File: src/rtl/mem_requester.sv
// Arbitrates instruction-fetch and MEM-stage data requests and issues one access at a time
// to the RAM1/UART memory controller. The UART status register is answered locally.
module mem_requester #(
  parameter logic [15:0] UART_DATA_ADDR = 16'hBF00,
  parameter logic [15:0] UART_STAT_ADDR = 16'hBF01,
  parameter int unsigned TIMEOUT        = 1023
) (
  input  logic        clk,
  input  logic        rst,
  input  logic        if_req,
  input  logic [15:0] if_addr,
  output logic [15:0] if_data,
  output logic        if_valid,
  input  logic        d_rd,
  input  logic        d_wr,
  input  logic [15:0] d_addr,
  input  logic [15:0] d_wdata,
  output logic [15:0] d_rdata,
  output logic        d_valid,
  output logic        stall,
  output logic        err,
  output logic        need_to_work,
  output logic        mem_rd,
  output logic        mem_wr,
  output logic [15:0] mem_addr,
  output logic [15:0] mem_value,
  input  logic        work_done,
  input  logic [15:0] result,
  input  logic [3:0]  front,
  input  logic [3:0]  tail
);

  localparam int unsigned CntW = $clog2(TIMEOUT + 1);

  typedef enum logic [1:0] {StIdle, StIssue, StWait, StResp} state_e;

  state_e            state_q, state_d;
  logic              sel_data_q, sel_data_d;
  logic              ntw_q, ntw_d;
  logic              mem_rd_q, mem_rd_d;
  logic              mem_wr_q, mem_wr_d;
  logic [15:0]       mem_addr_q, mem_addr_d;
  logic [15:0]       mem_value_q, mem_value_d;
  logic [15:0]       if_data_q, if_data_d;
  logic [15:0]       d_rdata_q, d_rdata_d;
  logic              err_q, err_d;
  logic [CntW-1:0]   cnt_q, cnt_d;

  logic data_req;
  logic stat_rd;
  logic timeout_hit;

  assign data_req    = d_rd | d_wr;
  // If both addresses are configured equal, the data port wins and the access is forwarded.
  assign stat_rd     = d_rd && !d_wr && (d_addr == UART_STAT_ADDR) &&
                       (UART_STAT_ADDR != UART_DATA_ADDR);
  assign timeout_hit = (cnt_q == CntW'(TIMEOUT - 1));

  always_comb begin
    state_d     = state_q;
    sel_data_d  = sel_data_q;
    ntw_d       = ntw_q;
    mem_rd_d    = mem_rd_q;
    mem_wr_d    = mem_wr_q;
    mem_addr_d  = mem_addr_q;
    mem_value_d = mem_value_q;
    if_data_d   = if_data_q;
    d_rdata_d   = d_rdata_q;
    err_d       = err_q;
    cnt_d       = '0;

    unique case (state_q)
      StIdle: begin
        if (data_req) begin
          sel_data_d = 1'b1;
          if (stat_rd) begin
            d_rdata_d = {14'b0, (front != tail), 1'b1};
            state_d   = StResp;
          end else begin
            mem_addr_d  = d_addr;
            mem_value_d = d_wdata;
            mem_wr_d    = d_wr;
            mem_rd_d    = !d_wr;
            ntw_d       = 1'b1;
            state_d     = StIssue;
          end
        end else if (if_req) begin
          sel_data_d = 1'b0;
          mem_addr_d = if_addr;
          mem_rd_d   = 1'b1;
          mem_wr_d   = 1'b0;
          ntw_d      = 1'b1;
          state_d    = StIssue;
        end
      end
      StIssue, StWait: begin
        cnt_d = cnt_q + 1'b1;
        if (state_q == StWait && work_done) begin
          if (sel_data_q && mem_rd_q) d_rdata_d = result;
          else if (!sel_data_q)       if_data_d = result;
          state_d = StResp;
        end else if (timeout_hit) begin
          err_d   = 1'b1;
          ntw_d   = 1'b0;
          if (sel_data_q) d_rdata_d = 16'hFFFF;
          else            if_data_d = 16'hFFFF;
          state_d = StResp;
        end else if (state_q == StIssue && !work_done) begin
          // work_done still high means the controller is draining an RX byte first.
          ntw_d   = 1'b0;
          state_d = StWait;
        end
      end
      StResp: begin
        mem_rd_d = 1'b0;
        mem_wr_d = 1'b0;
        state_d  = StIdle;
      end
      default: state_d = StIdle;
    endcase
  end

  always_ff @(posedge clk or negedge rst) begin
    if (!rst) begin
      state_q     <= StIdle;
      sel_data_q  <= 1'b0;
      ntw_q       <= 1'b0;
      mem_rd_q    <= 1'b0;
      mem_wr_q    <= 1'b0;
      mem_addr_q  <= '0;
      mem_value_q <= '0;
      if_data_q   <= '0;
      d_rdata_q   <= '0;
      err_q       <= 1'b0;
      cnt_q       <= '0;
    end else begin
      state_q     <= state_d;
      sel_data_q  <= sel_data_d;
      ntw_q       <= ntw_d;
      mem_rd_q    <= mem_rd_d;
      mem_wr_q    <= mem_wr_d;
      mem_addr_q  <= mem_addr_d;
      mem_value_q <= mem_value_d;
      if_data_q   <= if_data_d;
      d_rdata_q   <= d_rdata_d;
      err_q       <= err_d;
      cnt_q       <= cnt_d;
    end
  end

  always_comb begin
    stall = 1'b1;
    unique case (state_q)
      StIdle:  stall = data_req | if_req;
      StResp:  stall = sel_data_q ? if_req : data_req;
      default: stall = 1'b1;
    endcase
  end

  assign if_valid     = (state_q == StResp) && !sel_data_q;
  assign d_valid      = (state_q == StResp) && sel_data_q;
  assign need_to_work = ntw_q;
  assign mem_rd       = mem_rd_q;
  assign mem_wr       = mem_wr_q;
  assign mem_addr     = mem_addr_q;
  assign mem_value    = mem_value_q;
  assign if_data      = if_data_q;
  assign d_rdata      = d_rdata_q;
  assign err          = err_q;

endmodule

File: config.mk
export PLATFORM = asap7
export DESIGN_NAME = mem_requester
export DESIGN_NICKNAME = d
export VERILOG_FILES = /design/src/rtl/mem_requester.sv
export SDC_FILE = /design/constraint.sdc
export NUM_CORES = 1
export LEC_CHECK = 0
export BUFFER_PORTS_ARGS = -buffer_cell BUFx2_ASAP7_75t_R
export CORE_UTILIZATION = 35
export CORNER = TC
export DETAILED_ROUTE_END_ITERATION = 10
export MAX_ROUTING_LAYER = M5
export RECOVER_POWER = 25
export SLEW_MARGIN = 40
export SYNTH_ARGS = -nofsm -noshare
export SYNTH_HDL_FRONTEND = slang
export SYNTH_SLANG_ARGS = --single-unit
File: constraint.sdc
# times in ps, capacitances in fF
create_clock -name clk -period 503 [get_ports clk]
set_input_delay 25.15 -clock clk [delete_from_list [all_inputs] [get_ports clk]]
set_output_delay 25.15 -clock clk [all_outputs]
set_load 2 [all_outputs]
* Word-level counts from Yosys, hierarchy flattened
Index checks and enable logic that the tools add are counted.
W data, S select, Z words.
** Word-level totals
- Register bits after elaboration :: 81
- Bits in latches :: 0
- Bits in writable memories :: 0
- ROM bits :: 0
- Logic and storage cells :: 100
- Memories kept :: 0
** Operators by class
- Add/subtract/negate cells :: 1
- $mul :: 0
- Div/mod/pow operators :: 0
- $lt $le $gt $ge :: 0
- Eq/ne operators :: 18
- Shift operators :: 0
- Muxes and demuxes :: 40
- Bitwise logic cells :: 5
- Reduce and logical (&&, ||, !) cells :: 25
** Operators by type and width (count)
- $mux W16 :: 14
- $pmux W16 S2 :: 1
- $ne A3 B3 Y1 const B :: 6
- $eq A16 B16 Y1 const B :: 1
- $mux W1 :: 13
- $mux W2 :: 6
- $reduce_and A3 Y1 :: 4
- $add A10 B1 Y10 const B :: 1
- $eq A10 B10 Y1 const B :: 1
- $mux W10 :: 1
- $ne A2 B2 Y1 const B :: 5
- $pmux W1 S2 :: 4
- $reduce_bool A2 Y1 :: 4
- $logic_and A1 B1 Y1 :: 7
- $pmux W2 S3 :: 1
- $reduce_and A6 Y1 :: 1
- $reduce_and A5 Y1 :: 1
- $eq A2 B2 Y1 const B :: 2
- $ne A4 B4 Y1 :: 1
- $ne A4 B4 Y1 const B :: 1
- $reduce_and A2 Y1 :: 2
- $reduce_and A4 Y1 :: 1
- $logic_not A1 Y1 :: 3
- $not A1 Y1 :: 3
- 4 further kinds :: 5

* Depth between registers and ports, before layout
Gate-level depths: netlist (run 1).
- Depth in word-level cells :: 6
- Depth in mapped cells :: 8
- Mapped depth without buffers :: 5

* Worst setup path before layout (run 1)
Ideal clock, no wire load.
- Path kind :: reg2reg
- From :: register cnt_q[4]
- To :: register d_rdata_q[10], in the netlist d_rdata[10]
- Data arrival time :: 303.0 ps
- Slack :: 173.1 ps
- Stages on the path, launching flop included :: 9
- Clock period less this slack :: 329.9 ps
- Cells stage by stage :: DFFASRHQNx1 > OR3x1 > OR5x1 > BUFx6f > OA211x2 > BUFx6f > BUFx12f > OR3x1 > OAI21x1
** Between the ends
- Longest elaborated chain between the ends :: 3
** Ends and longest elaborated chain
- from (decl) :: line 47 : logic [CntW-1:0] cnt_q, cnt_d;
- from (signal assigned) :: line 147 : cnt_q <= cnt_d;
- $eq A10 B10 Y1 :: line 57 : assign timeout_hit = (cnt_q == CntW'(TIMEOUT - 1));
- $ne A3 B3 Y1 (no line)
- $reduce_and A6 Y1 (no line)
- to (signal assigned) :: line 145 : d_rdata_q <= d_rdata_d;
- to (decl) :: line 45 : logic [15:0] d_rdata_q, d_rdata_d;
No other way between the ends.
A chain may end at the register's enable or synchronous reset.

* Worst setup path after layout (run 1)
- From :: register state_q[1]
- To :: register d_rdata_q[7], in the netlist d_rdata[7]
** Between the ends
- Longest elaborated chain between the ends :: 4
- Elaborated cells between the ends (all ways) :: 14
** Ends and longest elaborated chain
- from (decl) :: line 37 : state_e state_q, state_d;
- from (signal assigned) :: line 125 : state_q <= StIdle;
- from (signal assigned) :: line 137 : state_q <= state_d;
- $eq A2 B2 Y1 or $eq A2 B1 Y1 (tied branches) :: line 72, 98
- $reduce_or A2 Y1 or $logic_and A1 B1 Y1 (tied branches) :: line 72, 98
- $ne A3 B3 Y1 (no line), or another cell as far along
- $reduce_and A6 Y1 (no line) or $pmux W16 S2 (tied branches)
Several ways; a longest one is shown, not always the timed one.

==> results of run 1 <==
## logic make-up after synthesis
group | share of synthesized area
and+or+nand+nor | 0.204
AOI/OAI and AO/OA | 0.205
buffers and inverters | 0.105
DFF | 0.466
xor gates and xnor gates | 0.0195
other | 0.000664
## critical path: cells and delay by family, from the launching register on
family	cells	cell delay, ps
and+or+nand+nor	1	53
buffers and inverters	1	85
AOI/OAI and AO/OA	3	116
DFF	1	105
## metrics by stage
stage	instance area, um2	hold WS [ps]	power (W)
2_1_floorplan	69.4	3.99	0.000851
3_3_place_gp	80.6	49.4	0.000955
3_5_place_dp	80.6	49.7	0.000962
4_1_cts	87.1	0.755	0.00109
5_1_grt	87.7	0.969	0.00114
6_report	87.7	4.82	0.00109
## report_power, final
group	leakage, nW	internal, W	switching, W	total [W]
clock network	2.28	0.0000598	0.0000666	0.000126
logic	42.1	0.000270	0.000304	0.000573
registers	14.7	0.000317	0.0000703	0.000388
total	59.1	0.000647	0.000441	0.00109
## registers in the layout, indices dropped and copies added, names as in the netlist
| register | cells |
|---|---|
| sel_data_q | 1 |
| mem_rd | 1 |
| d_rdata | 16 |
| need_to_work | 1 |
| err | 1 |
| mem_value | 16 |
| cnt_q | 10 |
| state_q | 2 |
| mem_wr | 1 |
| if_data | 16 |
| mem_addr | 16 |
## final cells by class
cell class,count,area share
clock buffer,12,0.0175
timing repair buffer,222,0.187
inverter,94,0.0469
tie,81,0.0404
sequential,81,0.350
multi-input combinational,278,0.322
tap,100,0.0333
clock inverter,3,0.00283
## cells in the mapped netlist, drive strengths merged (7+ instances only)
cell       instances  area (um2)
AND2              24        2.10
AND5              16        1.87
AO21              38        3.32
AOI21             15        1.75
BUF               32        2.78
DFFASRHQN         81        30.7
INV               94        4.11
NAND2             34        3.03
NOR2              21        1.90
OA21              40        4.08
OAI21             22        2.57
OR2                7       0.612
OR3               23        2.01
XOR2               8        1.28
## how the worst max path moves through the flow
stage	start	to	cells past startpoint
2_1_floorplan	cnt_q[4]	d_rdata[10]	8
3_3_place_gp	state_q[0]	if_data[0]	6
3_5_place_dp	state_q[0]	if_data[0]	6
4_1_cts	state_q[0]	if_data[0]	6
5_1_grt	state_q[1]	d_rdata[8]	5
6_report	state_q[1]	d_rdata[7]	5
## layout by cell type, fill, tap and decap left out, types with 2 or more instances in the layout
master,synthesis,final
AND2x2_ASAP7_75t_R,24,24
AO21x1_ASAP7_75t_R,38,38
AND5x1_ASAP7_75t_R,16,16
OR2x2_ASAP7_75t_R,7,7
AO31x2_ASAP7_75t_R,2,2
BUFx2_ASAP7_75t_R,25,218
OAI21x1_ASAP7_75t_R,22,22
TIEHIx1_ASAP7_75t_R,1,81
OAI22x1_ASAP7_75t_R,2,2
NAND2x1_ASAP7_75t_R,33,33
AND3x1_ASAP7_75t_R,6,6
OR5x1_ASAP7_75t_R,5,5
AND4x1_ASAP7_75t_R,2,2
NOR2x1_ASAP7_75t_R,20,20
XOR2x2_ASAP7_75t_R,8,8
AOI21x1_ASAP7_75t_R,15,15
INVx4_ASAP7_75t_R,0,2
OR4x1_ASAP7_75t_R,6,6
OA21x2_ASAP7_75t_R,40,40
DFFASRHQNx1_ASAP7_75t_R,81,81
BUFx3_ASAP7_75t_R,3,2
INVx1_ASAP7_75t_R,94,94
BUFx4_ASAP7_75t_R,0,9
BUFx10_ASAP7_75t_R,0,3
OR3x1_ASAP7_75t_R,23,23
OA211x2_ASAP7_75t_R,3,3
BUFx6f_ASAP7_75t_R,3,2
## per-layer routing
| metal | routed length, um | track usage | up-vias |
|---|---|---|---|
| M1 | - | - | 2061 |
| M2 | 587 | 0.177 | 2805 |
| M7 | 0 | - | - |
| M3 | 702 | 0.143 | 296 |
| M4 | 146 | 0.0230 | 84 |
| M6 | 0 | - | 0 |
| M5 | 91 | 0.0337 | 0 |
## repair_timing
| item | in CTS | in global routing |
|---|---|---|
| gates resized for setup | 0 | 0 |
| hold buffers | 64 | 4 |
| endpoints found under the hold margin | 128 | 38 |
==> impl_metrics.csv, run 1 <==
group,metric,value,unit
setup_path,worst_ep_arrival_time,427,ps
clock_network,num_cts_buffers,9,
sta,rsz0062_at_grt,"no",
setup_path,critical_path.startpoint_type,"flip-flop",
sta,timing.final.max_slew_violations,0,
logic_synthesis,post_synth.cell_area_avg,0.136,um2
setup_path,worst_path_largest_cell_delay,105,ps
placed_design,dp.cells,785,
detailed_routing,route.final.wire_length,1530,um
global_routing,total_routing_usage_reported_by_global_routing,0.0994,
clock_network,cts_tree,"built",
setup_path,r2r-end,"d_rdata[7]",
logic_synthesis,yosysUniqueCellTypes,31,
layout,syn_to_final_growth,33.0,%
layout,register_area,30.7,um2
job,maxCapViolations,0,
logic_synthesis,post_synth_inst_count,486,
setup_path,crit_path_cell_trace,"INVx1 > AO31x2 > OA211x2 > NOR2x2 > OAI21x1",
die,die_h,15.7,um
placed_design,place_worst_setup_slack,119,ps
die,floorplan.core_area,184,um2
sta,finalCritPeriodShare,0.761,
sta,fin_tns_setup,0,ps
logic_synthesis,postSynthRegisterBits,81,
logic_synthesis,synth-seq-area-share,0.466,
placed_design,routabilityCongestion,0.602,
detailed_routing,route.detailed.wl_per_inst,1.75,um
layout,stdcell_count,871,
placed_design,detailed_place_hpwl,1140,um
sta,finalHoldViolations,0,
clock_network,total_number_of_clock_tree_sinks,81,
layout,post-route-util,0.475,
sta,max_slew_margin,0.313,
global_routing,grt_start_max_net_pins,82,
placed_design,io_buffer_count,148,
layout,multi_input_comb_area,28.2,um2
status,run_status,"finished, final reports clean",
setup_path,worst_path_max_delay_cell,"DFFASRHQNx1_ASAP7_75t_R",
setup_path,r2r_start,"state_q[1]",
setup_path,crit_path_kind,"flip-flop to flip-flop",
detailed_routing,post_drt_via_cell_ratio,6.02,
layout,fin_nets,845,
die,die_w,15.7,um
logic_synthesis,yosysWarningCount,1,
setup_path,worst_ep_required_time,547,ps
layout,insertedDiodeCount,0,
worst_hold_path,min_delay_worst_endpoint,"mem_addr[15]",
logic_synthesis,area_of_the_mapped_netlist,65.9,um2
clock_network,cts_root_buf,"BUFx4_ASAP7_75t_R",
clock_network,clockBufferDepth,2,
sta,final.setup_skew,4.46,ps
clock_network,clk_pin_slew,27,ps
die,floorplan.initialDensity,0.357,
worst_hold_path,min_path_type,"input pin to flip-flop",
logic_synthesis,synthArstFlopShare,1.00,
die,pin_count,149,
detailed_routing,drtAntennaViolNets,0,
clock_network,cts.repair_timing.setup_buffer_count,0,
worst_hold_path,hold_depth,3,
setup_path,r2r_setup_slack,120,ps
power_and_ir_drop,powerDensity,12400,mW/mm2
detailed_routing,first_iter_violations,123,
sta,timing_worst_slew_pin_value,220,ps
die,rows,50,
sta,finalSetupViolCount,0,
detailed_routing,drc,0,
logic_synthesis,postSynth.topFlopCell,"DFFASRHQNx1_ASAP7_75t_R",
setup_path,critical_path_maximum_fanout,18,
sta,final_period_minus_worst_setup_slack,383,ps
detailed_routing,detail_route.first_pass.iterations,3,
layout,fraction_of_layout_instances_using_a_drive_strength_above_1,0.422,
global_routing,grt_overflow,0,
global_routing,via_count_of_the_first_global_routing_pass,5061,
worst_hold_path,timing.hold.worst.start,"d_addr[15]",
setup_path,worst_setup_path_end_kind,"flip-flop",
global_routing,wire_length_of_the_first_global_routing_pass,2440,um
clock_network,clk_latency,64,ps
detailed_routing,via_count,5246,
setup_path,rr_worst_depth,5,
clock_network,htree_levels,3,
layout,layout.filler_cells,965,
power_and_ir_drop,vdd_ir_drop_max,2.52,mV
die,die_area,247,um2
power_and_ir_drop,leakage_power,59.1,nW
sta,setup_slack,120,ps
sta,achievable-frequency,2610,MHz
Note: power is estimated with default switching activity, not from simulation.
==> run 2, diff against run 1 <==
- clock period: 503 -> 400 ps (I/O delays scaled with it)
==> run 2 against run 1 <==
Against the previous run: sequential cell count did not move; global-route usage increased by 0.36 points; utilization grew 0.40 points; hold slack got worse by 0.60 ps; via count grew 2.1%; critical path type unchanged; largest power group unchanged; highest routed layer unchanged.
==> impl_metrics.csv, run 2 (synthesis gave the netlist of run 1 again) <==
group,metric,value,unit
status,run_status,"finished, final reports clean",
power_and_ir_drop,leakage_power,59.2,nW
die,floorplan.initialDensity,0.357,
clock_network,htree_levels,3,
setup_path,worst_path_max_delay_cell,"OR5x1_ASAP7_75t_R",
setup_path,worst_ep_arrival_time,412,ps
clock_network,clockBufferDepth,2,
sta,final_period_minus_worst_setup_slack,354,ps
sta,fin_tns_setup,0,ps
die,die_w,15.7,um
layout,layout.cells.most_common,"BUFx2_ASAP7_75t_R",
worst_hold_path,min_path_type,"input pin to flip-flop",
clock_network,num_cts_buffers,9,
job,maxCapViolations,0,
detailed_routing,first_iter_violations,108,
clock_network,post_cts_resized,0,
clock_network,cts.repair_timing.setup_buffer_count,0,
detailed_routing,post_drt_via_cell_ratio,6.08,
layout,insertedDiodeCount,0,
detailed_routing,route.final.wire_length,1590,um
die,die_area,247,um2
global_routing,grt_overflow,0,
sta,finalHoldWorstSlack,4.22,ps
layout,layout.cells.most_common_list,"223 x BUFx2_ASAP7_75t_R, 94 x INVx1_ASAP7_75t_R, 81 x DFFASRHQNx1_ASAP7_75t_R, 81 x TIEHIx1_ASAP7_75t_R, 40 x OA21x2_ASAP7_75t_R",
die,die_h,15.7,um
placed_design,routabilityCongestion,0.605,
sta,final.setup_skew,4.67,ps
sta,achievable-frequency,2820,MHz
clock_network,cts_tree,"built",
clock_network,cts_root_buf,"BUFx4_ASAP7_75t_R",
power_and_ir_drop,vdd_ir_drop_max,3.43,mV
detailed_routing,detail_route.first_pass.iterations,3,
sta,finalHoldViolations,0,
die,floorplan.core_area,184,um2
setup_path,worst_setup_path_end_kind,"flip-flop",
sta,timing.final.max_slew_violations,0,
layout,fraction_of_layout_instances_using_a_drive_strength_above_1,0.429,
detailed_routing,m3RoutedLength,747,um
global_routing,wire_length_of_the_first_global_routing_pass,2520,um
layout,fin_nets,854,
global_routing,grt_start_max_net_pins,36,
detailed_routing,via_count,5355,
placed_design,io_buffer_count,148,
global_routing,total_routing_usage_reported_by_global_routing,0.103,
sta,timing_worst_slew_pin_value,164,ps
layout,syn_to_final_growth,34.2,%
global_routing,via_count_of_the_first_global_routing_pass,5276,
clock_network,clk_pin_slew,27,ps
setup_path,critical_path.startpoint_type,"flip-flop",
setup_path,critical_path_maximum_fanout,18,
die,rows,50,
placed_design,detailed_place_hpwl,1190,um
detailed_routing,route.detailed.wl_per_inst,1.81,um
sta,rsz0062_at_grt,"no",
setup_path,r2r_setup_slack,46,ps
clock_network,total_number_of_clock_tree_sinks,81,
sta,finalSetupViolCount,0,
power_and_ir_drop,powerDensity,15600,mW/mm2
setup_path,worst_path_largest_cell_delay,77,ps
clock_network,ctsHoldBuffers,72,
detailed_routing,drc,0,
detailed_routing,m2Wirelength,617,um
sta,max_slew_margin,0.487,
setup_path,crit_path_kind,"flip-flop to flip-flop",
sta,finalCritPeriodShare,0.885,
detailed_routing,route.m4.wl,135,um
layout,layout.filler_cells,1019,
die,pin_count,149,
clock_network,clk_latency,66,ps
setup_path,worst_ep_required_time,458,ps
setup_path,crit_path_cell_trace,"OR3x1 > OR5x1 > OA211x2 > NOR2x2 > OAI21x1",
detailed_routing,drtAntennaViolNets,0,
==> run 2: cell types whose count changed in the layout (fill, tap and decap cells not counted), sizes merged <==
cell | before | now
BUF | 234 | 241
INV | 97 | 99
CKINVDC | 0 | 1
==> run 2: area by class of cell <==
| type | instances | area (um2) | area share |
|---|---|---|---|
| sequential | 81 | 30.7 | 0.347 |
| timing repair buffer | 231 | 17.0 | 0.192 |
| tap | 100 | 2.92 | 0.0330 |
| multi-input combinational | 278 | 28.2 | 0.319 |
| clock inverter | 6 | 0.802 | 0.00907 |
| tie | 81 | 3.54 | 0.0401 |
| inverter | 94 | 4.11 | 0.0465 |
| clock buffer | 10 | 1.12 | 0.0127 |
==> run 2: critical path, delay by kind of cell, from the launching register on <==
family          cells  cell delay (ps)
simple gates        3              176
compound gates      2               89
flops               1               77
==> run 2: final timing paths <==
check	start	to	depth (start not counted)
max in group asynchronous	rst	if_data[8]	4
min in group asynchronous	rst	mem_value[1]	3
max	cnt_q[4]	d_rdata[2]	5
min	result[9]	d_rdata[9]	5
max reg2reg	cnt_q[4]	d_rdata[2]	5
min reg2reg	d_rdata[5]	d_rdata[5]	1
==> run 2: per-layer routing <==
layer	vias to the layer above	share of wire	global-route usage
M3	284	0.47	0.154
M2	2907	0.39	0.175
M5	0	0.057	0.0329
M7	-	0	-
M1	2080	-	-
M4	84	0.085	0.0267
M6	0	0	-
==> run 2: where the power goes <==
| part | switching (W) | total, W | leakage [nW] | internal (W) |
|---|---|---|---|---|
| registers | 0.0000814 | 0.000480 | 14.7 | 0.000399 |
| clock network | 0.0000952 | 0.000155 | 2.11 | 0.0000599 |
| logic | 0.000397 | 0.000745 | 42.3 | 0.000348 |
| total | 0.000573 | 0.00138 | 59.2 | 0.000806 |
==> run 2: metrics by stage <==
stage,instance area (um2),total power [W],util,worst slack [ps],instances
floorplan,69.4,0.00107,-,70.1,566
global placement,81.2,0.00121,0.440,59.9,792
detailed placement,81.2,0.00123,0.440,51.2,792
CTS,88.4,0.00139,0.479,47.1,880
global route,88.4,0.00144,0.479,36.5,881
finish,88.4,0.00138,0.479,45.9,881
